This run uses the IHP SG13G2 PDK with a modified .lib file. The gates' delay, capacitance and power values were changed, so the results differ from those of the original IHP SG13G2. The other PDK files (.lef, .gds, wire RC) are unchanged.

--- src/rtl/au_op_sequencer_pkg.sv ---
// ---------------------------------------------------------------------------
// au_op_sequencer_pkg
// Shared definitions for the arithmetic-unit operation sequencer:
//   - opcode constants (0..7 legal, 8..15 illegal)
//   - Router B operand selects (sel_R / sel_S) and increment selects (sel_I)
//   - AU mode encodings and result destination (cmd_dst) encodings
//   - FSM state type
// ---------------------------------------------------------------------------
package au_op_sequencer_pkg;

  // Opcodes
  localparam logic [3:0] OP_ADD = 4'd0;
  localparam logic [3:0] OP_SUB = 4'd1;
  localparam logic [3:0] OP_NEG = 4'd2;
  localparam logic [3:0] OP_MOV = 4'd3;
  localparam logic [3:0] OP_INC = 4'd4;
  localparam logic [3:0] OP_DEC = 4'd5;
  localparam logic [3:0] OP_MUL = 4'd6;
  localparam logic [3:0] OP_DIV = 4'd7;

  // Operand selects for R and S
  localparam logic [1:0] SEL_AB   = 2'b00;  // bank port A (R) / port B (S)
  localparam logic [1:0] SEL_QD   = 2'b01;  // RQ (R) / RD (S) temp registers
  localparam logic [1:0] SEL_ZERO = 2'b10;
  localparam logic [1:0] SEL_ONES = 2'b11;

  // Increment-in selects
  localparam logic [1:0] INC_ZERO   = 2'b00;
  localparam logic [1:0] INC_PLUS1  = 2'b01;
  localparam logic [1:0] INC_MINUS1 = 2'b10;

  // AU modes
  localparam logic [1:0] MODE_ADD = 2'b00;
  localparam logic [1:0] MODE_MUL = 2'b01;
  localparam logic [1:0] MODE_DIV = 2'b10;

  // Result destinations
  localparam logic [1:0] DST_BANK = 2'b00;
  localparam logic [1:0] DST_RQ   = 2'b01;
  localparam logic [1:0] DST_RD   = 2'b10;
  localparam logic [1:0] DST_BOTH = 2'b11;

  typedef enum logic [2:0] {
    ST_IDLE,
    ST_READ,
    ST_ISSUE,
    ST_WAIT,
    ST_WRITE
  } state_t;

  // True when the destination includes the Data Bank.
  function automatic logic dst_to_bank(input logic [1:0] dst);
    return (dst == DST_BANK) || (dst == DST_BOTH);
  endfunction

  // True when the destination includes the RQ temp register.
  function automatic logic dst_to_rq(input logic [1:0] dst);
    return (dst == DST_RQ) || (dst == DST_BOTH);
  endfunction

endpackage

--- src/rtl/au_op_sequencer_if.sv ---
// ---------------------------------------------------------------------------
// au_op_sequencer_if
// Bundles every non-clock/reset signal of the sequencer.
//   cmd_*   : command handshake from the host (valid/ready)
//   bank_*  : Data Bank read/write controls
//   sel_*, inv_* : Router B controls
//   au_*    : arithmetic unit start/mode/done/result
//   rq_we, rd_we, busy, op_done, err : status and temp-register writes
// Modports: slave = the sequencer, master = the host/environment side.
// ---------------------------------------------------------------------------
interface au_op_sequencer_if #(
  parameter int W  = 24,
  parameter int AW = 5
);
  logic          cmd_valid;
  logic          cmd_ready;
  logic [3:0]    cmd_op;
  logic [AW-1:0] cmd_ra;
  logic [AW-1:0] cmd_rb;
  logic [AW-1:0] cmd_wa;
  logic          cmd_tr;
  logic          cmd_ts;
  logic [1:0]    cmd_dst;

  logic          bank_re;
  logic [AW-1:0] bank_ra;
  logic [AW-1:0] bank_rb;
  logic          bank_we;
  logic [AW-1:0] bank_wa;
  logic [W-1:0]  bank_wd;

  logic [1:0]    sel_R;
  logic [1:0]    sel_S;
  logic          inv_R;
  logic          inv_S;
  logic [1:0]    sel_I;

  logic          au_start;
  logic [1:0]    au_mode;
  logic          au_done;
  logic [W-1:0]  au_res;

  logic          rq_we;
  logic          rd_we;
  logic          busy;
  logic          op_done;
  logic          err;

  modport slave (
    input  cmd_valid, cmd_op, cmd_ra, cmd_rb, cmd_wa, cmd_tr, cmd_ts, cmd_dst,
    input  au_done, au_res,
    output cmd_ready,
    output bank_re, bank_ra, bank_rb, bank_we, bank_wa, bank_wd,
    output sel_R, sel_S, inv_R, inv_S, sel_I,
    output au_start, au_mode,
    output rq_we, rd_we, busy, op_done, err
  );

  modport master (
    output cmd_valid, cmd_op, cmd_ra, cmd_rb, cmd_wa, cmd_tr, cmd_ts, cmd_dst,
    output au_done, au_res,
    input  cmd_ready,
    input  bank_re, bank_ra, bank_rb, bank_we, bank_wa, bank_wd,
    input  sel_R, sel_S, inv_R, inv_S, sel_I,
    input  au_start, au_mode,
    input  rq_we, rd_we, busy, op_done, err
  );
endinterface

--- src/rtl/au_op_sequencer_decode.sv ---
// ---------------------------------------------------------------------------
// au_op_decode
// Combinational opcode-to-router decode.
//   in : op (4b), tr (R from RQ), ts (S from RD)
//   out: sel_R, sel_S, inv_R, inv_S, sel_I, au_mode, illegal
// Illegal opcodes return all-zero controls with illegal=1.
// ---------------------------------------------------------------------------
module au_op_decode
  import au_op_sequencer_pkg::*;
(
  input  logic [3:0] op,
  input  logic       tr,
  input  logic       ts,
  output logic [1:0] sel_R,
  output logic [1:0] sel_S,
  output logic       inv_R,
  output logic       inv_S,
  output logic [1:0] sel_I,
  output logic [1:0] au_mode,
  output logic       illegal
);

  always_comb begin
    sel_R   = SEL_AB;
    sel_S   = SEL_AB;
    inv_R   = 1'b0;
    inv_S   = 1'b0;
    sel_I   = INC_ZERO;
    au_mode = MODE_ADD;
    illegal = 1'b0;

    case (op)
      OP_ADD: begin
        sel_R = SEL_AB;
      end
      OP_SUB: begin            // R + ~S + 1
        inv_S = 1'b1;
        sel_I = INC_PLUS1;
      end
      OP_NEG: begin            // 0 + ~S + 1
        sel_R = SEL_ZERO;
        inv_S = 1'b1;
        sel_I = INC_PLUS1;
      end
      OP_MOV: begin
        sel_S = SEL_ZERO;
      end
      OP_INC: begin
        sel_S = SEL_ZERO;
        sel_I = INC_PLUS1;
      end
      OP_DEC: begin
        sel_S = SEL_ZERO;
        sel_I = INC_MINUS1;
      end
      OP_MUL: begin
        au_mode = MODE_MUL;
      end
      OP_DIV: begin
        au_mode = MODE_DIV;
      end
      default: begin
        illegal = 1'b1;
      end
    endcase

    // Temp-register overrides only redirect bank operands; constant
    // selections (zero/ones) are kept as decoded.
    if (!illegal && tr && (sel_R == SEL_AB)) sel_R = SEL_QD;
    if (!illegal && ts && (sel_S == SEL_AB)) sel_S = SEL_QD;
  end

endmodule

--- src/rtl/au_op_sequencer.sv ---
// ---------------------------------------------------------------------------
// au_op_sequencer
// Sequences one arithmetic operation per accepted command:
//   IDLE -> READ (bank read) -> ISSUE (au_start) -> WAIT (au_done or
//   watchdog) -> WRITE (result to bank / RQ / RD) -> IDLE.
// Ports:
//   clk  : clock, rising edge
//   rst  : asynchronous active-high reset
//   bus  : au_op_sequencer_if.slave (command, bank, router, AU, status)
// Parameters: W datapath width, AW bank address width, TMO watchdog limit
// (number of WAIT cycles tolerated without au_done, must be >= 1).
// ---------------------------------------------------------------------------
module au_op_sequencer
  import au_op_sequencer_pkg::*;
#(
  parameter int W   = 24,
  parameter int AW  = 5,
  parameter int TMO = 255
) (
  input  logic              clk,
  input  logic              rst,
  au_op_sequencer_if.slave  bus
);

  localparam int WDW = (TMO > 1) ? $clog2(TMO) : 1;
  localparam logic [WDW-1:0] TMO_LAST = WDW'(TMO - 1);

  state_t         state_reg, state_next;
  logic [WDW-1:0] wdog_reg, wdog_next;
  logic           err_reg, err_next;

  // Latched command and captured result
  logic [3:0]     op_reg;
  logic [AW-1:0]  ra_reg, rb_reg, wa_reg;
  logic           tr_reg, ts_reg;
  logic [1:0]     dst_reg;
  logic [W-1:0]   res_reg;

  logic           accept;
  logic           route_en;

  // Decode sees the live command while idle (for the illegal check at
  // acceptance) and the latched command afterwards.
  logic [3:0]     dec_op;
  logic           dec_tr, dec_ts;
  logic [1:0]     d_sel_R, d_sel_S, d_sel_I, d_mode;
  logic           d_inv_R, d_inv_S, d_illegal;

  assign accept = (state_reg == ST_IDLE) && bus.cmd_valid;
  assign dec_op = (state_reg == ST_IDLE) ? bus.cmd_op : op_reg;
  assign dec_tr = (state_reg == ST_IDLE) ? bus.cmd_tr : tr_reg;
  assign dec_ts = (state_reg == ST_IDLE) ? bus.cmd_ts : ts_reg;

  au_op_decode u_decode (
    .op      (dec_op),
    .tr      (dec_tr),
    .ts      (dec_ts),
    .sel_R   (d_sel_R),
    .sel_S   (d_sel_S),
    .inv_R   (d_inv_R),
    .inv_S   (d_inv_S),
    .sel_I   (d_sel_I),
    .au_mode (d_mode),
    .illegal (d_illegal)
  );

  // State register
  always_ff @(posedge clk or posedge rst) begin
    if (rst) begin
      state_reg <= ST_IDLE;
    end else begin
      state_reg <= state_next;
    end
  end

  // Next state and outputs
  always_comb begin
    state_next    = state_reg;
    wdog_next     = wdog_reg;
    err_next      = 1'b0;
    route_en      = 1'b0;
    bus.cmd_ready = 1'b0;
    bus.bank_re   = 1'b0;
    bus.bank_ra   = '0;
    bus.bank_rb   = '0;
    bus.bank_we   = 1'b0;
    bus.bank_wa   = '0;
    bus.bank_wd   = '0;
    bus.au_start  = 1'b0;
    bus.rq_we     = 1'b0;
    bus.rd_we     = 1'b0;
    bus.op_done   = 1'b0;

    case (state_reg)
      ST_IDLE: begin
        bus.cmd_ready = 1'b1;
        if (accept) begin
          // Illegal commands are consumed here and only raise err.
          if (d_illegal) err_next = 1'b1;
          else           state_next = ST_READ;
        end
      end
      ST_READ: begin
        bus.bank_re = 1'b1;
        bus.bank_ra = ra_reg;
        bus.bank_rb = rb_reg;
        state_next  = ST_ISSUE;
      end
      ST_ISSUE: begin
        bus.au_start = 1'b1;
        route_en     = 1'b1;
        wdog_next    = '0;
        state_next   = ST_WAIT;
      end
      ST_WAIT: begin
        route_en = 1'b1;
        if (bus.au_done) begin
          state_next = ST_WRITE;
        end else if (wdog_reg == TMO_LAST) begin
          err_next   = 1'b1;
          state_next = ST_IDLE;
        end else begin
          wdog_next = wdog_reg + 1'b1;
        end
      end
      ST_WRITE: begin
        bus.op_done = 1'b1;
        bus.rq_we   = dst_to_rq(dst_reg);
        bus.rd_we   = (dst_reg == DST_RD);
        if (dst_to_bank(dst_reg)) begin
          bus.bank_we = 1'b1;
          bus.bank_wa = wa_reg;
          bus.bank_wd = res_reg;
        end
        state_next = ST_IDLE;
      end
      default: begin
        state_next = ST_IDLE;
      end
    endcase
  end

  assign bus.sel_R   = route_en ? d_sel_R : 2'b00;
  assign bus.sel_S   = route_en ? d_sel_S : 2'b00;
  assign bus.inv_R   = route_en & d_inv_R;
  assign bus.inv_S   = route_en & d_inv_S;
  assign bus.sel_I   = route_en ? d_sel_I : 2'b00;
  assign bus.au_mode = route_en ? d_mode  : 2'b00;
  assign bus.busy    = (state_reg != ST_IDLE);
  assign bus.err     = err_reg;

  // Command latch, result capture, watchdog and err pulse
  always_ff @(posedge clk or posedge rst) begin
    if (rst) begin
      wdog_reg <= '0;
      err_reg  <= 1'b0;
      op_reg   <= '0;
      ra_reg   <= '0;
      rb_reg   <= '0;
      wa_reg   <= '0;
      tr_reg   <= 1'b0;
      ts_reg   <= 1'b0;
      dst_reg  <= '0;
      res_reg  <= '0;
    end else begin
      wdog_reg <= wdog_next;
      err_reg  <= err_next;
      if (accept) begin
        op_reg  <= bus.cmd_op;
        ra_reg  <= bus.cmd_ra;
        rb_reg  <= bus.cmd_rb;
        wa_reg  <= bus.cmd_wa;
        tr_reg  <= bus.cmd_tr;
        ts_reg  <= bus.cmd_ts;
        dst_reg <= bus.cmd_dst;
      end
      if ((state_reg == ST_WAIT) && bus.au_done) begin
        res_reg <= bus.au_res;
      end
    end
  end

endmodule
--- src/flat_wrapper.sv ---
// flat-port wrapper written by rule: the top's interface ports become plain ports
module au_op_sequencer_flat import au_op_sequencer_pkg::*;
#(
  parameter int W   = 24,
  parameter int AW  = 5,
  parameter int TMO = 255
)
  (clk, rst, bus_cmd_valid, bus_cmd_op, bus_cmd_ra, bus_cmd_rb, bus_cmd_wa, bus_cmd_tr, bus_cmd_ts, bus_cmd_dst, bus_au_done, bus_au_res, bus_cmd_ready, bus_bank_re, bus_bank_ra, bus_bank_rb, bus_bank_we, bus_bank_wa, bus_bank_wd, bus_sel_R, bus_sel_S, bus_inv_R, bus_inv_S, bus_sel_I, bus_au_start, bus_au_mode, bus_rq_we, bus_rd_we, bus_busy, bus_op_done, bus_err);
  au_op_sequencer_if #(.W(W), .AW(AW)) bus_i ();
  input  logic clk;
  input  logic rst;
  input wire logic [$bits(bus_i.cmd_valid)-1:0] bus_cmd_valid;
  input wire logic [$bits(bus_i.cmd_op)-1:0] bus_cmd_op;
  input wire logic [$bits(bus_i.cmd_ra)-1:0] bus_cmd_ra;
  input wire logic [$bits(bus_i.cmd_rb)-1:0] bus_cmd_rb;
  input wire logic [$bits(bus_i.cmd_wa)-1:0] bus_cmd_wa;
  input wire logic [$bits(bus_i.cmd_tr)-1:0] bus_cmd_tr;
  input wire logic [$bits(bus_i.cmd_ts)-1:0] bus_cmd_ts;
  input wire logic [$bits(bus_i.cmd_dst)-1:0] bus_cmd_dst;
  input wire logic [$bits(bus_i.au_done)-1:0] bus_au_done;
  input wire logic [$bits(bus_i.au_res)-1:0] bus_au_res;
  output wire logic [$bits(bus_i.cmd_ready)-1:0] bus_cmd_ready;
  output wire logic [$bits(bus_i.bank_re)-1:0] bus_bank_re;
  output wire logic [$bits(bus_i.bank_ra)-1:0] bus_bank_ra;
  output wire logic [$bits(bus_i.bank_rb)-1:0] bus_bank_rb;
  output wire logic [$bits(bus_i.bank_we)-1:0] bus_bank_we;
  output wire logic [$bits(bus_i.bank_wa)-1:0] bus_bank_wa;
  output wire logic [$bits(bus_i.bank_wd)-1:0] bus_bank_wd;
  output wire logic [$bits(bus_i.sel_R)-1:0] bus_sel_R;
  output wire logic [$bits(bus_i.sel_S)-1:0] bus_sel_S;
  output wire logic [$bits(bus_i.inv_R)-1:0] bus_inv_R;
  output wire logic [$bits(bus_i.inv_S)-1:0] bus_inv_S;
  output wire logic [$bits(bus_i.sel_I)-1:0] bus_sel_I;
  output wire logic [$bits(bus_i.au_start)-1:0] bus_au_start;
  output wire logic [$bits(bus_i.au_mode)-1:0] bus_au_mode;
  output wire logic [$bits(bus_i.rq_we)-1:0] bus_rq_we;
  output wire logic [$bits(bus_i.rd_we)-1:0] bus_rd_we;
  output wire logic [$bits(bus_i.busy)-1:0] bus_busy;
  output wire logic [$bits(bus_i.op_done)-1:0] bus_op_done;
  output wire logic [$bits(bus_i.err)-1:0] bus_err;
  assign bus_i.cmd_valid = bus_cmd_valid;
  assign bus_i.cmd_op = bus_cmd_op;
  assign bus_i.cmd_ra = bus_cmd_ra;
  assign bus_i.cmd_rb = bus_cmd_rb;
  assign bus_i.cmd_wa = bus_cmd_wa;
  assign bus_i.cmd_tr = bus_cmd_tr;
  assign bus_i.cmd_ts = bus_cmd_ts;
  assign bus_i.cmd_dst = bus_cmd_dst;
  assign bus_i.au_done = bus_au_done;
  assign bus_i.au_res = bus_au_res;
  assign bus_cmd_ready = bus_i.cmd_ready;
  assign bus_bank_re = bus_i.bank_re;
  assign bus_bank_ra = bus_i.bank_ra;
  assign bus_bank_rb = bus_i.bank_rb;
  assign bus_bank_we = bus_i.bank_we;
  assign bus_bank_wa = bus_i.bank_wa;
  assign bus_bank_wd = bus_i.bank_wd;
  assign bus_sel_R = bus_i.sel_R;
  assign bus_sel_S = bus_i.sel_S;
  assign bus_inv_R = bus_i.inv_R;
  assign bus_inv_S = bus_i.inv_S;
  assign bus_sel_I = bus_i.sel_I;
  assign bus_au_start = bus_i.au_start;
  assign bus_au_mode = bus_i.au_mode;
  assign bus_rq_we = bus_i.rq_we;
  assign bus_rd_we = bus_i.rd_we;
  assign bus_busy = bus_i.busy;
  assign bus_op_done = bus_i.op_done;
  assign bus_err = bus_i.err;
  au_op_sequencer #(.W(W), .AW(AW), .TMO(TMO)) u_core (.clk(clk), .rst(rst), .bus(bus_i));
endmodule
--- config.mk ---
export PLATFORM = ihp-sg13g2
export DESIGN_NAME = au_op_sequencer_flat
export DESIGN_NICKNAME = d
export VERILOG_FILES = /design/src/rtl/au_op_sequencer_pkg.sv /design/src/rtl/au_op_sequencer_if.sv /design/src/rtl/au_op_sequencer_decode.sv /design/src/rtl/au_op_sequencer.sv /design/src/flat_wrapper.sv
export SDC_FILE = /design/constraint.sdc
export NUM_CORES = 1
export LEC_CHECK = 0
export BUFFER_PORTS_ARGS = -buffer_cell sg13g2_buf_2
export CAP_MARGIN = 10
export CELL_PAD_IN_SITES_DETAIL_PLACEMENT = 0
export CELL_PAD_IN_SITES_GLOBAL_PLACEMENT = 1
export CORE_MARGIN = 25
export CORE_UTILIZATION = 40
export DETAILED_ROUTE_END_ITERATION = 8
export LIB_FILES = /design/modified/sg13g2_stdcell_typ_1p20V_25C.lib
export PLACE_DENSITY_LB_ADDON = 0.15
export SYNTH_ARGS = -nofsm -noshare
export SYNTH_HDL_FRONTEND = slang
export SYNTH_SLANG_ARGS = --single-unit
--- constraint.sdc ---
create_clock -name clk -period 1.46 [get_ports clk]
set_clock_uncertainty 0.15 [all_clocks]
set_input_delay 0.073 -clock clk [delete_from_list [all_inputs] [get_ports clk]]
set_output_delay 0.073 -clock clk [all_outputs]
set_load 0.02 [all_outputs]
--- ihp-sg13g2_excerpts/config.mk ---
# From ihp-sg13g2/config.mk (excerpt)
# A value set with ?= is a default, which the design's own settings replace.
export DONT_USE_CELLS += \
sg13g2_lgcp_1 \
sg13g2_sighold \
sg13g2_slgcp_1 \
sg13g2_dfrbp_2
export IO_PLACER_V ?= Metal2
export IO_PLACER_H ?= Metal3
export CORE_MARGIN ?= 17.5
export PLACE_DENSITY ?= 0.65
export MIN_ROUTING_LAYER    ?= Metal2
export MAX_ROUTING_LAYER    ?= Metal5
--- ihp-sg13g2_excerpts/tech.lef ---
# From ihp-sg13g2/lef/sg13g2_tech.lef (excerpt)
LAYER Metal1
  TYPE ROUTING ;
  DIRECTION HORIZONTAL ;
  PITCH 0.42 ;
  WIDTH 0.16 ;
END Metal1
LAYER Metal2
  TYPE ROUTING ;
  DIRECTION VERTICAL ;
  PITCH 0.48 ;
  WIDTH 0.20 ;
END Metal2
LAYER Metal3
  TYPE ROUTING ;
  DIRECTION HORIZONTAL ;
  PITCH 0.42 ;
  WIDTH 0.20 ;
END Metal3
LAYER Metal4
  TYPE ROUTING ;
  DIRECTION VERTICAL ;
  PITCH 0.48 ;
  WIDTH 0.20 ;
END Metal4
LAYER Metal5
  TYPE ROUTING ;
  DIRECTION HORIZONTAL ;
  PITCH 0.42 ;
  WIDTH 0.20 ;
END Metal5
# From ihp-sg13g2/lef/sg13g2_stdcell.lef (excerpt)
SITE CoreSite
  CLASS CORE ;
  SIZE 0.48 BY 3.78 ;
END CoreSite
--- ihp-sg13g2_excerpts/setRC.tcl ---
# From ihp-sg13g2/setRC.tcl (excerpt)
# kohm/um and pF/um, for estimates until the routed wires are extracted.
set_layer_rc -layer Metal2 -resistance 2.53519E-03 -capacitance 1.69121E-04
set_layer_rc -layer Metal3 -resistance 1.54329E-03 -capacitance 1.82832E-04
set_layer_rc -layer Metal4 -resistance 6.31424E-04 -capacitance 1.66454E-04
set_layer_rc -layer Metal5 -resistance 6.84051E-04 -capacitance 8.57431E-05
set_wire_rc -signal -resistance 2.07259E-03 -capacitance 1.73072E-04
set_wire_rc -clock -resistance 2.48603E-03 -capacitance 1.44812E-04
--- ihp-sg13g2_excerpts/modified/cells.lib ---
/* Modified .lib (not the original IHP SG13G2 values) */
/* An excerpt, not the whole library; the values are the modified ones that the flow read. Cells:
   for some kinds of gate, the type with the most instances after synthesis of run 1. Some cells of
   the worst setup path after layout of run 1 are included. Some of that path's arcs have their
   delay table, with only the index points near the path's slews and loads. The other tables are
   samples, cut to their first index points. Other cells, attributes and tables are omitted. */
/* /design/modified/sg13g2_stdcell_typ_1p20V_25C.lib (modified) */
library (sg13g2_stdcell_typ_1p20V_25C) {
  delay_model : table_lookup;
  capacitive_load_unit (1,pf);
  leakage_power_unit : "1pW";
  time_unit : "1ns";
  voltage_unit : "1V";
  input_threshold_pct_fall : 50;
  input_threshold_pct_rise : 50;
  nom_voltage : 1.2;
  output_threshold_pct_fall : 50;
  output_threshold_pct_rise : 50;
  slew_lower_threshold_pct_fall : 20;
  slew_lower_threshold_pct_rise : 20;
  slew_upper_threshold_pct_fall : 80;
  slew_upper_threshold_pct_rise : 80;
  power_lut_template (POWER_7x7ds1) {
    variable_1 : input_transition_time;
    variable_2 : total_output_net_capacitance;
  }
  lu_table_template (TIMING_DELAY_7x7ds1) {
    variable_1 : input_net_transition;
    variable_2 : total_output_net_capacitance;
  }
  power_lut_template (passive_POWER_7x1ds1) {
    variable_1 : input_transition_time;
  }
  cell (sg13g2_a21oi_1) {
    area : 9.072;
    cell_leakage_power : 113.332;
    pin (Y) {
      direction : "output";
      function : "!((A1*A2)+B1)";
      timing () {
        related_pin : "A1";
        timing_sense : negative_unate;
        timing_type : combinational;
        cell_rise (TIMING_DELAY_7x7ds1) {
          index_1 ("0.0186, 0.0966");
          index_2 ("0.001, 0.0234");
          values ( \
            "0.0544158, 0.207295", \
            "0.0842714, 0.244948" \
          );
        }
      }
    }
    pin (A1) {
      direction : "input";
      capacitance : 0.00304406;
    }
    pin (A2) {
      direction : "input";
      capacitance : 0.00307998;
    }
    pin (B1) {
      direction : "input";
      capacitance : 0.00290707;
    }
  }
  cell (sg13g2_and2_1) {
    area : 9.072;
    cell_leakage_power : 108.712;
    pin (X) {
      direction : "output";
      function : "(A*B)";
      timing () {
        related_pin : "A";
        timing_sense : positive_unate;
        timing_type : combinational;
        cell_rise (TIMING_DELAY_7x7ds1) {
          index_1 ("0.0186, 0.0966");
          index_2 ("0.001, 0.0234");
          values ( \
            "0.0888387, 0.18101", \
            "0.131973, 0.225448" \
          );
        }
      }
      internal_power () {
        related_pin : "B";
        rise_power (POWER_7x7ds1) {
          index_1 ("0.0186, 0.0966");
          index_2 ("0.001, 0.0234, 0.039");
          values ( \
            "0.0061981, 0.00651733, 0.00651919", \
            "0.00600255, 0.00628832, 0.00636473" \
          );
        }
      }
    }
    pin (A) {
      direction : "input";
      capacitance : 0.00213575;
    }
    pin (B) {
      direction : "input";
      capacitance : 0.00213034;
    }
  }
  cell (sg13g2_buf_1) {
    area : 7.2576;
    cell_leakage_power : 108.111;
    pin (X) {
      direction : "output";
      function : "A";
    }
    pin (A) {
      direction : "input";
      capacitance : 0.00287451;
    }
  }
  cell (sg13g2_buf_16) {
    area : 45.36;
    pin (X) {
      direction : "output";
      function : "A";
      timing () {
        related_pin : "A";
        timing_sense : positive_unate;
        timing_type : combinational;
        cell_rise (TIMING_DELAY_7x7ds1) {
          index_1 ("0.0186, 0.0966, 0.174");
          index_2 ("0.001, 0.3744, 0.624");
          values ( \
            "0.0694023, 0.161128, 0.215764", \
            "0.116076, 0.209282, 0.263803", \
            "0.146352, 0.242058, 0.296336" \
          );
        }
      }
    }
    pin (A) {
      direction : "input";
      capacitance : 0.0216534;
    }
  }
  cell (sg13g2_buf_2) {
    area : 9.072;
    pin (X) {
      direction : "output";
      function : "A";
      timing () {
        related_pin : "A";
        timing_sense : positive_unate;
        timing_type : combinational;
        cell_rise (TIMING_DELAY_7x7ds1) {
          index_1 ("0.0186, 0.0966");
          index_2 ("0.001, 0.0468");
          values ( \
            "0.0695247, 0.15649", \
            "0.11595, 0.204257" \
          );
        }
      }
    }
    pin (A) {
      direction : "input";
      capacitance : 0.00332646;
    }
  }
  cell (sg13g2_buf_8) {
    area : 23.5872;
    pin (X) {
      direction : "output";
      function : "A";
      timing () {
        related_pin : "A";
        timing_sense : positive_unate;
        timing_type : combinational;
        cell_rise (TIMING_DELAY_7x7ds1) {
          index_1 ("0.0186, 0.0966");
          index_2 ("0.001, 0.1872");
          values ( \
            "0.0692793, 0.159602", \
            "0.116161, 0.207942" \
          );
        }
      }
    }
    pin (A) {
      direction : "input";
      capacitance : 0.0108785;
    }
  }
  cell (sg13g2_dfrbpq_1) {
    area : 48.9888;
    cell_leakage_power : 490.095;
    pin (Q) {
      direction : "output";
      function : "IQ";
    }
    pin (CLK) {
      direction : "input";
      capacitance : 0.00238192;
      internal_power () {
        rise_power (passive_POWER_7x1ds1) {
          index_1 ("0.0186, 0.0966, 0.174");
          values ( \
            "0.0146922, 0.0141785, 0.0142136" \
          );
        }
      }
    }
    pin (D) {
      direction : "input";
      capacitance : 0.00122087;
    }
    pin (RESET_B) {
      direction : "input";
      capacitance : 0.00437453;
    }
    ff (IQ,IQN) {
      clear : "RESET_B'";
      clocked_on : "CLK";
      next_state : "D";
    }
  }
  cell (sg13g2_dfrbpq_2) {
    area : 50.8032;
    pin (Q) {
      direction : "output";
      function : "IQ";
      timing () {
        related_pin : "CLK";
        timing_sense : non_unate;
        timing_type : rising_edge;
        cell_fall (TIMING_DELAY_7x7ds1) {
          index_1 ("0.0186, 0.0966, 0.174");
          index_2 ("0.001, 0.0468");
          values ( \
            "0.135105, 0.185627", \
            "0.165542, 0.216006", \
            "0.186047, 0.236507" \
          );
        }
      }
    }
    pin (CLK) {
      direction : "input";
      capacitance : 0.00238999;
    }
    pin (D) {
      direction : "input";
      capacitance : 0.00122402;
    }
    pin (RESET_B) {
      direction : "input";
      capacitance : 0.00441242;
    }
    ff (IQ,IQN) {
      clear : "RESET_B'";
      clocked_on : "CLK";
      next_state : "D";
    }
  }
  cell (sg13g2_inv_1) {
    area : 5.4432;
    cell_leakage_power : 43.4722;
    pin (Y) {
      direction : "output";
      function : "!(A)";
      timing () {
        related_pin : "A";
        timing_sense : negative_unate;
        timing_type : combinational;
        cell_rise (TIMING_DELAY_7x7ds1) {
          index_1 ("0.0186, 0.0966");
          index_2 ("0.001, 0.0234, 0.039");
          values ( \
            "0.0207703, 0.0857459, 0.129418", \
            "0.0402317, 0.128653, 0.174065" \
          );
        }
      }
    }
    pin (A) {
      direction : "input";
      capacitance : 0.00260938;
    }
  }
  cell (sg13g2_mux2_1) {
    area : 18.144;
    cell_leakage_power : 263.583;
    pin (X) {
      direction : "output";
      function : "(!S*A0)+(S*A1)";
      timing () {
        related_pin : "A0";
        timing_sense : positive_unate;
        timing_type : combinational;
        cell_rise (TIMING_DELAY_7x7ds1) {
          index_1 ("0.0186, 0.0966, 0.174");
          index_2 ("0.001, 0.0234");
          values ( \
            "0.104202, 0.197346", \
            "0.151042, 0.244625", \
            "0.182917, 0.277677" \
          );
        }
      }
      internal_power () {
        related_pin : "S";
        rise_power (POWER_7x7ds1) {
          index_1 ("0.0186, 0.0966");
          index_2 ("0.001, 0.0234");
          values ( \
            "0.0123444, 0.012862", \
            "0.0122202, 0.0127116" \
          );
        }
      }
    }
    pin (A0) {
      direction : "input";
      capacitance : 0.00305861;
    }
    pin (A1) {
      direction : "input";
      capacitance : 0.00317307;
    }
    pin (S) {
      direction : "input";
      capacitance : 0.00555534;
    }
  }
  cell (sg13g2_nand2_1) {
    area : 7.2576;
    cell_leakage_power : 66.6214;
    pin (Y) {
      direction : "output";
      function : "!(A*B)";
    }
    pin (A) {
      direction : "input";
      capacitance : 0.00317452;
    }
    pin (B) {
      direction : "input";
      capacitance : 0.00327593;
    }
  }
  cell (sg13g2_nand2_2) {
    area : 10.8864;
    pin (Y) {
      direction : "output";
      function : "!(A*B)";
      timing () {
        related_pin : "A";
        timing_sense : negative_unate;
        timing_type : combinational;
        cell_fall (TIMING_DELAY_7x7ds1) {
          index_1 ("0.0186, 0.0966");
          index_2 ("0.001, 0.0468");
          values ( \
            "0.0255383, 0.118208", \
            "0.0447711, 0.156294" \
          );
        }
      }
    }
    pin (A) {
      direction : "input";
      capacitance : 0.00615078;
    }
    pin (B) {
      direction : "input";
      capacitance : 0.00628444;
    }
  }
  cell (sg13g2_nor2_1) {
    area : 7.2576;
    cell_leakage_power : 67.168;
    pin (Y) {
      direction : "output";
      function : "!(A+B)";
    }
    pin (A) {
      direction : "input";
      capacitance : 0.0026758;
    }
    pin (B) {
      direction : "input";
      capacitance : 0.00256877;
    }
  }
  cell (sg13g2_nor2_2) {
    area : 10.8864;
    pin (Y) {
      direction : "output";
      function : "!(A+B)";
      timing () {
        related_pin : "A";
        timing_sense : negative_unate;
        timing_type : combinational;
        cell_rise (TIMING_DELAY_7x7ds1) {
          index_1 ("0.0186, 0.0966");
          index_2 ("0.001, 0.0234, 0.039");
          values ( \
            "0.0492433, 0.132754, 0.18945", \
            "0.0784101, 0.171122, 0.228814" \
          );
        }
      }
    }
    pin (A) {
      direction : "input";
      capacitance : 0.00510692;
    }
    pin (B) {
      direction : "input";
      capacitance : 0.0049318;
    }
  }
  cell (sg13g2_o21ai_1) {
    area : 9.072;
    cell_leakage_power : 135.505;
    pin (Y) {
      direction : "output";
      function : "!((A1+A2)*B1)";
      timing () {
        related_pin : "A1";
        timing_sense : negative_unate;
        timing_type : combinational;
        cell_rise (TIMING_DELAY_7x7ds1) {
          index_1 ("0.0186, 0.0966");
          index_2 ("0.001, 0.0234");
          values ( \
            "0.0701836, 0.234808", \
            "0.100116, 0.268834" \
          );
        }
      }
    }
    pin (A1) {
      direction : "input";
      capacitance : 0.00384357;
    }
    pin (A2) {
      direction : "input";
      capacitance : 0.00380828;
    }
    pin (B1) {
      direction : "input";
      capacitance : 0.00365898;
    }
  }
  cell (sg13g2_or4_1) {
    area : 14.5152;
    cell_leakage_power : 95.5639;
    pin (X) {
      direction : "output";
      function : "(A+B+C+D)";
      timing () {
        related_pin : "A";
        timing_sense : positive_unate;
        timing_type : combinational;
        cell_rise (TIMING_DELAY_7x7ds1) {
          index_1 ("0.0186, 0.0966");
          index_2 ("0.001, 0.0234, 0.039");
          values ( \
            "0.0533645, 0.108381, 0.143287", \
            "0.0873977, 0.142293, 0.177211" \
          );
        }
      }
    }
    pin (A) {
      direction : "input";
      capacitance : 0.00282076;
    }
    pin (B) {
      direction : "input";
      capacitance : 0.00272189;
    }
    pin (C) {
      direction : "input";
      capacitance : 0.00268619;
    }
    pin (D) {
      direction : "input";
      capacitance : 0.0025967;
    }
  }
  cell (sg13g2_tielo) {
    area : 7.2576;
    cell_leakage_power : 73.467;
    pin (L_LO) {
      direction : "output";
      function : "0";
    }
  }
  cell (sg13g2_xnor2_1) {
    area : 14.5152;
    cell_leakage_power : 146.075;
    pin (Y) {
      direction : "output";
      function : "!(A^B)";
      timing () {
        related_pin : "A";
        timing_sense : non_unate;
        timing_type : combinational;
        cell_rise (TIMING_DELAY_7x7ds1) {
          index_1 ("0.0186, 0.0966, 0.174");
          index_2 ("0.001, 0.0234, 0.039");
          values ( \
            "0.0565719, 0.193872, 0.287401", \
            "0.0852153, 0.227326, 0.321234", \
            "0.103009, 0.256222, 0.350941" \
          );
        }
      }
    }
    pin (A) {
      direction : "input";
      capacitance : 0.00680237;
    }
    pin (B) {
      direction : "input";
      capacitance : 0.00615686;
    }
  }
}
The following results are with the modified .lib, not the original.
Cells and area after synthesis of run 1, for the excerpt's cell types:

Cells by type
* dfrbpq_1: number 59, area 2890.3 um2
* mux2_1: number 44, area 798.3 um2
* and2_1: number 42, area 381.0 um2
* nor2_1: number 16, area 116.1 um2
* nand2_1: number 14, area 101.6 um2
* inv_1: number 13, area 70.8 um2
* o21ai_1: number 6, area 54.4 um2
* buf_1: number 5, area 36.3 um2
* xnor2_1: number 3, area 43.5 um2
* a21oi_1: number 3, area 27.2 um2
* buf_2: number 3, area 27.2 um2
* buf_16: number 2, area 90.7 um2
* buf_8: number 1, area 23.6 um2
* or4_1: number 1, area 14.5 um2
* nand2_2: number 1, area 10.9 um2
* nor2_2: number 1, area 10.9 um2
* tielo: number 1, area 7.3 um2
* types not in the excerpt (15): number 36, area 450.0 um2
* all cells: number 251, area 5154.7 um2

Cell delays on the worst setup path of the routed design of run 1:

With extracted wires. A load is pins plus wire; the timer also models wire resistance, so a delay can differ from the table's value at that load.

* kind: reg2out
* clock arrival at the launching flip-flop: 0.4582 ns

Arcs
* dfrbpq_2: pins CLK to Q, edge in and out rise to fall, input wire delay 0.0000 ns, input slew 0.0405 ns, load capacitance 0.0271 pF, cell delay 0.1723 ns
* nor2_2: pins A to Y, edge in and out fall to rise, input wire delay 0.0003 ns, input slew 0.0437 ns, load capacitance 0.0078 pF, cell delay 0.0848 ns
* nand2_2: pins A to Y, edge in and out rise to fall, input wire delay 0.0001 ns, input slew 0.0649 ns, load capacitance 0.0105 pF, cell delay 0.0584 ns
* nor2_2: pins A to Y, edge in and out fall to rise, input wire delay 0.0001 ns, input slew 0.0452 ns, load capacitance 0.0114 pF, cell delay 0.0994 ns
* buf_8: pins A to X, edge in and out rise to rise, input wire delay 0.0001 ns, input slew 0.0859 ns, load capacitance 0.0463 pF, cell delay 0.1318 ns
* buf_16: pins A to X, edge in and out rise to rise, input wire delay 0.0008 ns, input slew 0.0466 ns, load capacitance 0.0502 pF, cell delay 0.0980 ns
* buf_16: pins A to X, edge in and out rise to rise, input wire delay 0.0010 ns, input slew 0.0335 ns, load capacitance 0.0295 pF, cell delay 0.0853 ns
* and2_1: pins A to X, edge in and out rise to rise, input wire delay 0.0001 ns, input slew 0.0270 ns, load capacitance 0.0070 pF, cell delay 0.1183 ns
* buf_2: pins A to X, edge in and out rise to rise, input wire delay 0.0001 ns, input slew 0.0548 ns, load capacitance 0.0269 pF, cell delay 0.1401 ns

* arrival time: 1.4497 ns
* data required time: 1.2370 ns
* setup slack: -0.2127 ns

The following results are with the modified .lib, not the original.
==> impl_metrics.py, run 1 <==
metrics = {
    "floorplanning": {
        "number_of_well_taps": 0,
        "rows": 29,
        "fp.coreArea_sq_um": 12400,
        "die_area_sq_um": 26700,
        "die_w_um": 164,
        "io_pins": 109,
        "die_h_um": 164,
        "initial_core_util_pct": 41.7,
    },
    "global_route": {
        "grtUsagemetal2_pct": 16.0,
        "antenna_found_initial": 0,
        "global_route_wire_length_before_repair_mm": 18.1,
        "metal3_global_route_usage_pct": 9.79,
        "track_usage_pct": 6.27,
        "grt_most_used_layer": "Metal2",
        "grt_start_max_net_pins": 17,
        "globalRoute.totalOverflow": 0,
        "number_of_global_route_vias_before_repair": 2637,
        "grtUsagemetal4_pct": 0,
    },
    "worst_setup_path": {
        "worst_setup_path_start_kind": "flop",
        "max_stage_delay_ns": 0.17,
        "worstPathArrival_ns": 1.45,
        "critical_path.n_buffers_inverters": 4,
        "crit_chain": "nor2_2, nand2_2, nor2_2, buf_8, buf_16, buf_16, and2_1, buf_2",
        "critPathCaptureType": "output port",
        "cell_with_the_biggest_individual_delay_on_the_critical_path": "sg13g2_dfrbpq_2",
        "crit_type": "reg2out",
        "cp.required_ns": 1.24,
        "critical-path-top-delay-family": "buffers and inverters",
        "cp_max_fo": 8,
    },
    "clock_network": {
        "cts_buffers": 17,
        "clk_latency_ns": 0.46,
        "number_of_levels_in_the_clock_h_tree": 4,
        "clk_root_buffer_cell": "sg13g2_buf_4",
        "cts_max_path_buffers": 2,
        "clock-sinks": 59,
        "cts_tree": "built",
        "clk_pin_slew_worst_paths_ns": 0.04,
    },
    "cells_and_area": {
        "num_antenna_cells": 0,
        "finish.utilization_pct": 63.6,
        "nFillCells": 605,
        "layout.nets": 513,
        "synthToLayoutAreaGrowth_pct": 52.6,
        "post_route_cells_drive_above_1_share_pct": 37.6,
        "max_reg_flops": 24,
    },
    "drt": {
        "antenna_left": 0,
        "drt_drc_violations_left": 0,
        "via_per_inst": 5.14,
        "via_count": 2389,
        "route.final.wire_length_mm": 12.3,
        "drt_iter0_markers": 99,
        "routed_len_inst_um": 26.4,
        "dr.pass1.iters": 4,
    },
    "timing": {
        "maxSlewHeadroom_pct": 88.8,
        "hold_slack_ns": 0.101,
        "worst_slack_ns": -0.213,
        "layout_min_cycle_time_ns": 1.67,
        "period_share_pct": 115,
        "tightestPinTransition_ns": 0.280,
        "max_fclk_mhz": 598,
        "finalMaxSlewViolations": 0,
        "hold_viol_final": 0,
        "grt_setup_unrepaired": "true",
        "setup_viol_count_final": 50,
        "fanout_violations": 1,
    },
    "power_and_ir_drop": {
        "power.ir.vdd_worst_mv": 23.8,
        "pwr_density_cell_nw_per_um2": 1030,
        "p_leak_nw": 415,
        "total_power_mw": 8.09,
    },
    "synth": {
        "synthesis.instances": 251,
        "post_synth_num_cell_types": 32,
        "leading_post_synthesis_cells_by_instance_count": "sg13g2_dfrbpq_1, sg13g2_mux2_1, sg13g2_and2_1",
        "synth-warning-count": 1,
        "muxShareOfSynthArea_pct": 17.4,
        "yosys-top-cells-area": "sg13g2_dfrbpq_1, sg13g2_mux2_1, sg13g2_and2_1",
        "yosys_register_bits": 59,
        "synth_area_per_cell_sq_um": 20.5,
        "synth_compound_area_share_pct": 2.08,
        "synth_xor_area_share_pct": 1.13,
        "largest_family_of_logic_cells_by_synthesized_area": "simple AND/OR/NAND/NOR gates",
        "post_synthesis_share_of_cell_area_spent_on_and_or_nand_and_nor_gates_pct": 18.3,
        "synth_top_area_cell": "sg13g2_dfrbpq_1",
        "cell_with_the_most_instances_after_synthesis": "sg13g2_dfrbpq_1",
        "most_frequently_used_flop_master_after_synthesis": "sg13g2_dfrbpq_1",
        "yosysTopAreaCellShare_pct": 56.1,
        "postSynthNetCount": 302,
        "seq_area_frac_synth_pct": 56.1,
        "synth_area_sq_um": 5150,
    },
    "status": {
        "status": "finished, violations left",
        "failing_checks": "fanout limit, setup timing",
    },
    "place": {
        "pre_cts_slack_ns": 0.0269,
        "placed_wire_length_estimate_mm": 8.81,
        "routabilityCongestion": 0.539,
        "place.port_buffers": 107,
    },
    "min_path": {
        "min-delay-path-class": "reg2reg",
    },
    "job": {
        "timing.max_cap.violations": 0,
    },
}
-- report_power, final --
group	switching, mW	internal (mW)	total (mW)
clock	0.464	0.986	1.45
sequential	0.277	4.20	4.47
combinational	0.841	1.32	2.16
total	1.58	6.50	8.09
-- routing by layer --
layer   wire, um  vias up
Metal1         -     1308
Metal4        94        0
Metal2      6920     1065
Metal3      5280       16
Metal5         0        -
-- final timing paths --
| path | from | endpoint | slack (ns) | depth (start not counted) |
|---|---|---|---|---|
| worst max-delay path | u_core.state_reg[1]$_DFFE_PP0P_ | bus_bank_wd[14] | -0.21 | 8 |
| worst min-delay path | u_core.wdog_reg[6]$_DFFE_PP0P_ | u_core.wdog_reg[6]$_DFFE_PP0P_ | 0.10 | 1 |
| worst max register to register | u_core.state_reg[1]$_DFFE_PP0P_ | u_core.res_reg[0]$_DFFE_PP0P_ | 0.08 | 5 |
| worst min register to register | u_core.wdog_reg[6]$_DFFE_PP0P_ | u_core.wdog_reg[6]$_DFFE_PP0P_ | 0.10 | 1 |
| max in group asynchronous | rst | u_core.res_reg[4]$_DFFE_PP0P_ | 0.41 | 5 |
| min in group asynchronous | rst | u_core.wdog_reg[1]$_DFFE_PP0P_ | 0.30 | 3 |
-- placed cells by master (no fill, tap or decap), types with 3 or more instances in the layout --
| cell | count |
|---|---|
| sg13g2_buf_2 | 115 |
| sg13g2_dfrbpq_1 | 56 |
| sg13g2_dlygate4sd3_1 | 51 |
| sg13g2_mux2_1 | 44 |
| sg13g2_and2_1 | 40 |
| sg13g2_buf_1 | 25 |
| sg13g2_buf_8 | 24 |
| sg13g2_inv_1 | 14 |
| sg13g2_nor2_1 | 12 |
| sg13g2_nand2_1 | 11 |
| sg13g2_o21ai_1 | 6 |
| sg13g2_nor3_2 | 5 |
| sg13g2_nor2_2 | 5 |
| sg13g2_nand2b_1 | 5 |
| sg13g2_nand3_1 | 5 |
| sg13g2_mux2_2 | 5 |
| sg13g2_nand2_2 | 4 |
| sg13g2_inv_2 | 4 |
| sg13g2_nand3b_1 | 3 |
| sg13g2_xnor2_1 | 3 |
| sg13g2_buf_16 | 3 |
| sg13g2_dfrbpq_2 | 3 |
-- worst reg2reg max path, stage by stage, from the launching register on --
cell and delay [ns]:
sg13g2_dfrbpq_2 0.18, sg13g2_buf_1 0.12, sg13g2_nand3b_1 0.13, sg13g2_nor2_2 0.17
sg13g2_buf_1 0.26, sg13g2_mux2_1 0.28
-- layout make-up --
class | count | area [sq um] | share of cell area, %
clock buffer | 17 | 392 | 4.98
clock inverter | 5 | 27.2 | 0.346
inverter | 13 | 78.0 | 0.992
multi-input combinational | 167 | 2070 | 26.3
sequential | 59 | 2900 | 36.8
tie | 1 | 7.26 | 0.0923
timing repair buffer | 203 | 2400 | 30.5
-- cell families (layout without fill, tap and decap cells) --
group | Yosys count | count (layout)
other cells | 1 | 1
xor+xnor | 4 | 4
simple gates | 103 | 103
buf+inv | 24 | 238
flops | 59 | 59
compound gates | 11 | 11
mux | 49 | 49
-- metrics by stage --
| stage | std cells | setup TNS (ns) | area (sq um) |
|---|---|---|---|
| final | 465 | -7.23 | 7870 |
| after CTS | 461 | -8.29 | 7670 |
| after detailed placement | 377 | 0 | 6200 |
| after floorplan | 251 | 0 | 5150 |
| after global placement | 377 | 0 | 6200 |
| after global routing | 465 | -12.83 | 7870 |
-- repair_timing --
item / in CTS / in global routing
setup endpoints to repair: 51 / 66
endpoints found under the hold margin: 68 / 0
pin swaps: 21 / 19
gates cloned: 0 / 0
setup buffers: 11 / 5
hold buffers: 51 / 0
gates resized for setup: 24 / 23
Power figures use the tool's default switching activity.
==> run 2, diff against run 1 <==
--- a/config.mk
+++ b/config.mk
@@ -10,10 +10,11 @@
 export CELL_PAD_IN_SITES_DETAIL_PLACEMENT = 0
 export CELL_PAD_IN_SITES_GLOBAL_PLACEMENT = 1
 export CORE_MARGIN = 25
-export CORE_UTILIZATION = 40
+export CORE_UTILIZATION = 33
 export DETAILED_ROUTE_END_ITERATION = 8
 export LIB_FILES = /design/modified/sg13g2_stdcell_typ_1p20V_25C.lib
 export PLACE_DENSITY_LB_ADDON = 0.15
+export RECOVER_POWER = 25
 export SYNTH_ARGS = -nofsm -noshare
 export SYNTH_HDL_FRONTEND = slang
 export SYNTH_SLANG_ARGS = --single-unit
The following results are with the modified .lib, not the original.
==> impl_metrics.py, run 2 (synthesis results as in run 1) <==
metrics = {
    "power_and_ir_drop": {
        "netSwitchingPower_mw": 1.58,
        "internal_power_mw": 6.52,
        "power.ir.vdd_worst_mv": 23.2,
        "total_power_mw": 8.10,
        "p_leak_nw": 623,
        "fraction_of_power_spent_switching_nets_pct": 19.5,
        "pwr_density_cell_nw_per_um2": 1030,
        "power.share.combinational_pct": 26.8,
        "p_clk_share_pct": 18.0,
        "share_seq_of_total_power_pct": 55.2,
    },
    "drt": {
        "via_per_inst": 5.10,
        "drt_iter0_markers": 71,
        "drt_drc_violations_left": 0,
        "route.final.wire_length_mm": 12.0,
        "dr.pass1.iters": 4,
        "via_count": 2368,
        "antenna_left": 0,
        "routed_len_inst_um": 25.8,
    },
    "min_path": {
        "min_from": "u_core.op_reg[3]$_DFFE_PP0P_",
        "min-delay-path-class": "reg2reg",
    },
    "floorplanning": {
        "rows": 32,
        "number_of_well_taps": 0,
        "fp.coreArea_sq_um": 15000,
        "die_area_sq_um": 30600,
        "die_w_um": 175,
        "initial_core_util_pct": 34.3,
        "io_pins": 109,
        "die_h_um": 175,
    },
    "place": {
        "pre_cts_slack_ns": 0.0539,
        "placed_cells": 374,
        "place.port_buffers": 107,
        "placed_wire_length_estimate_mm": 9.08,
        "routabilityCongestion": 0.564,
    },
    "timing": {
        "tightestPinTransition_ns": 0.281,
        "hold_viol_final": 0,
        "maxSlewHeadroom_pct": 88.8,
        "fanout_violations": 1,
        "setup_tns_ns": -7.55,
        "max_fclk_mhz": 599,
        "hold_slack_ns": 0.102,
        "finalMaxSlewViolations": 0,
        "grt_setup_unrepaired": "true",
        "layout_min_cycle_time_ns": 1.67,
        "setup_viol_count_final": 52,
        "worst_slack_ns": -0.209,
        "period_share_pct": 114,
    },
    "clock_network": {
        "clk_pin_slew_worst_paths_ns": 0.04,
        "cts_buffers": 17,
        "clk_latency_ns": 0.46,
        "clk_root_buffer_cell": "sg13g2_buf_4",
        "cts_tree": "built",
        "number_of_levels_in_the_clock_h_tree": 4,
        "clock-sinks": 59,
        "cts_max_path_buffers": 2,
    },
    "global_route": {
        "antenna_found_initial": 0,
        "globalRoute.totalOverflow": 0,
        "global_route_wire_length_before_repair_mm": 17.8,
        "grt_start_max_net_pins": 17,
        "track_usage_pct": 5.29,
        "number_of_global_route_vias_before_repair": 2662,
    },
    "worst_setup_path": {
        "cp.required_ns": 1.24,
        "cp_max_fo": 8,
        "crit_path_frequent_cell": "sg13g2_buf_2",
        "worstPathArrival_ns": 1.45,
        "crit_type": "reg2out",
        "worst_setup_path_start_kind": "flop",
        "crit_start": "u_core.state_reg[1]$_DFFE_PP0P_",
        "cell_with_the_biggest_individual_delay_on_the_critical_path": "sg13g2_dfrbpq_2",
        "critical_path.n_buffers_inverters": 3,
        "crit_chain": "nor2_1, nand2_1, nor2_2, buf_2, buf_8, and2_1, buf_2",
        "critical-path-top-delay-family": "simple AND/OR/NAND/NOR gates",
        "crit-reg2reg-launch": "u_core.state_reg[0]$_DFFE_PP0P_",
        "max_stage_delay_ns": 0.17,
        "critPathCaptureType": "output port",
    },
    "cells_and_area": {
        "nFillCells": 838,
        "post_layout_nonfiller_instances": 464,
        "post_route_cells_drive_above_1_share_pct": 37.1,
        "layout.nets": 512,
        "synthToLayoutAreaGrowth_pct": 52.1,
        "layout_common_cells": "sg13g2_buf_2, sg13g2_dfrbpq_1, sg13g2_dlygate4sd3_1, sg13g2_mux2_1, sg13g2_and2_1",
        "max_reg_flops": 24,
        "final_common_cell": "sg13g2_buf_2",
        "num_antenna_cells": 0,
    },
    "job": {
        "timing.max_cap.violations": 0,
    },
    "status": {
        "status": "finished, violations left",
        "failing_checks": "fanout limit, setup timing",
    },
}
-- run 2: cell count changes in the layout (fill, tap and decap cells not counted), moves of 2 or more --
cell / change
sg13g2_buf_8: +6
sg13g2_and2_2: -2
sg13g2_buf_16: -3
sg13g2_inv_2: -2
sg13g2_inv_4: +2
sg13g2_buf_2: -5
sg13g2_and2_1: +2
-- run 2: final timing paths --
| check | end | slack (ns) | cells after the start |
|---|---|---|---|
| max | bus_bank_wd[14] | -0.21 | 7 |
| min | u_core.op_reg[3]$_DFFE_PP0P_ | 0.10 | 2 |
| max reg2reg | u_core.wdog_reg[5]$_DFFE_PP0P_ | 0.16 | 6 |
| min reg2reg | u_core.op_reg[3]$_DFFE_PP0P_ | 0.10 | 2 |
| max in group asynchronous | u_core.wdog_reg[7]$_DFFE_PP0P_ | 0.25 | 5 |
| min in group asynchronous | u_core.res_reg[23]$_DFFE_PP0P_ | 0.30 | 3 |
-- run 2: metrics by stage --
step / utilization, % / instance area, sq um
finish: 52.1 / 7840
detailed placement: 41.4 / 6220
global placement: 41.4 / 6220
global route: 52.1 / 7840
CTS: 51.2 / 7700
floorplan: - / 5150
-- run 2: layout make-up --
type / instances / area [sq um] / share of cell area [%]
Clock buffer: 17 / 392 / 5.00
Clock inverter: 5 / 27.2 / 0.347
Inverter: 13 / 85.3 / 1.09
Multi-Input combinational cell: 167 / 2070 / 26.4
Sequential cell: 59 / 2900 / 36.9
Tie cell: 1 / 7.26 / 0.0926
Timing Repair Buffer: 202 / 2360 / 30.1
-- run 2: power groups by stage --
| stage | logic, mW | clock network (mW) | registers (mW) |
|---|---|---|---|
| final | 2.17 | 1.46 | 4.47 |
| after detailed placement | 1.76 | 0 | 4.50 |
| after CTS | 2.02 | 1.49 | 4.48 |
| after global routing | 2.34 | 1.57 | 4.55 |
| after floorplan | 1.29 | 0 | 4.41 |
| after global placement | 1.75 | 0 | 4.51 |
-- run 2: repair_timing --
action,CTS,global route
setup buffers,11,9
gates resized for setup,28,18
hold buffers,50,0
pin swaps,23,8
endpoints found under the setup margin,52,57
hold endpoints to repair,65,0
-- run 2: per-layer routing --
metal   part of all wire (%)  global-route usage (%)  routed length [um]  vias to the layer above
Metal3                    50                    9.37                5990                        4
Metal2                    50                    12.1                5990                     1061
Metal1                     -                       -                   -                     1303
Metal5                     0                       0                   0                        -
Metal4                 0.025                       0                   3                        0
-- run 2: worst register-to-register path: cells and delay by family, from the launching register on --
kind | cells | stage delay [ns]
and+or+nand+nor | 3 | 0.41
buffers and inverters | 2 | 0.29
muxes | 1 | 0.19
DFF | 1 | 0.17
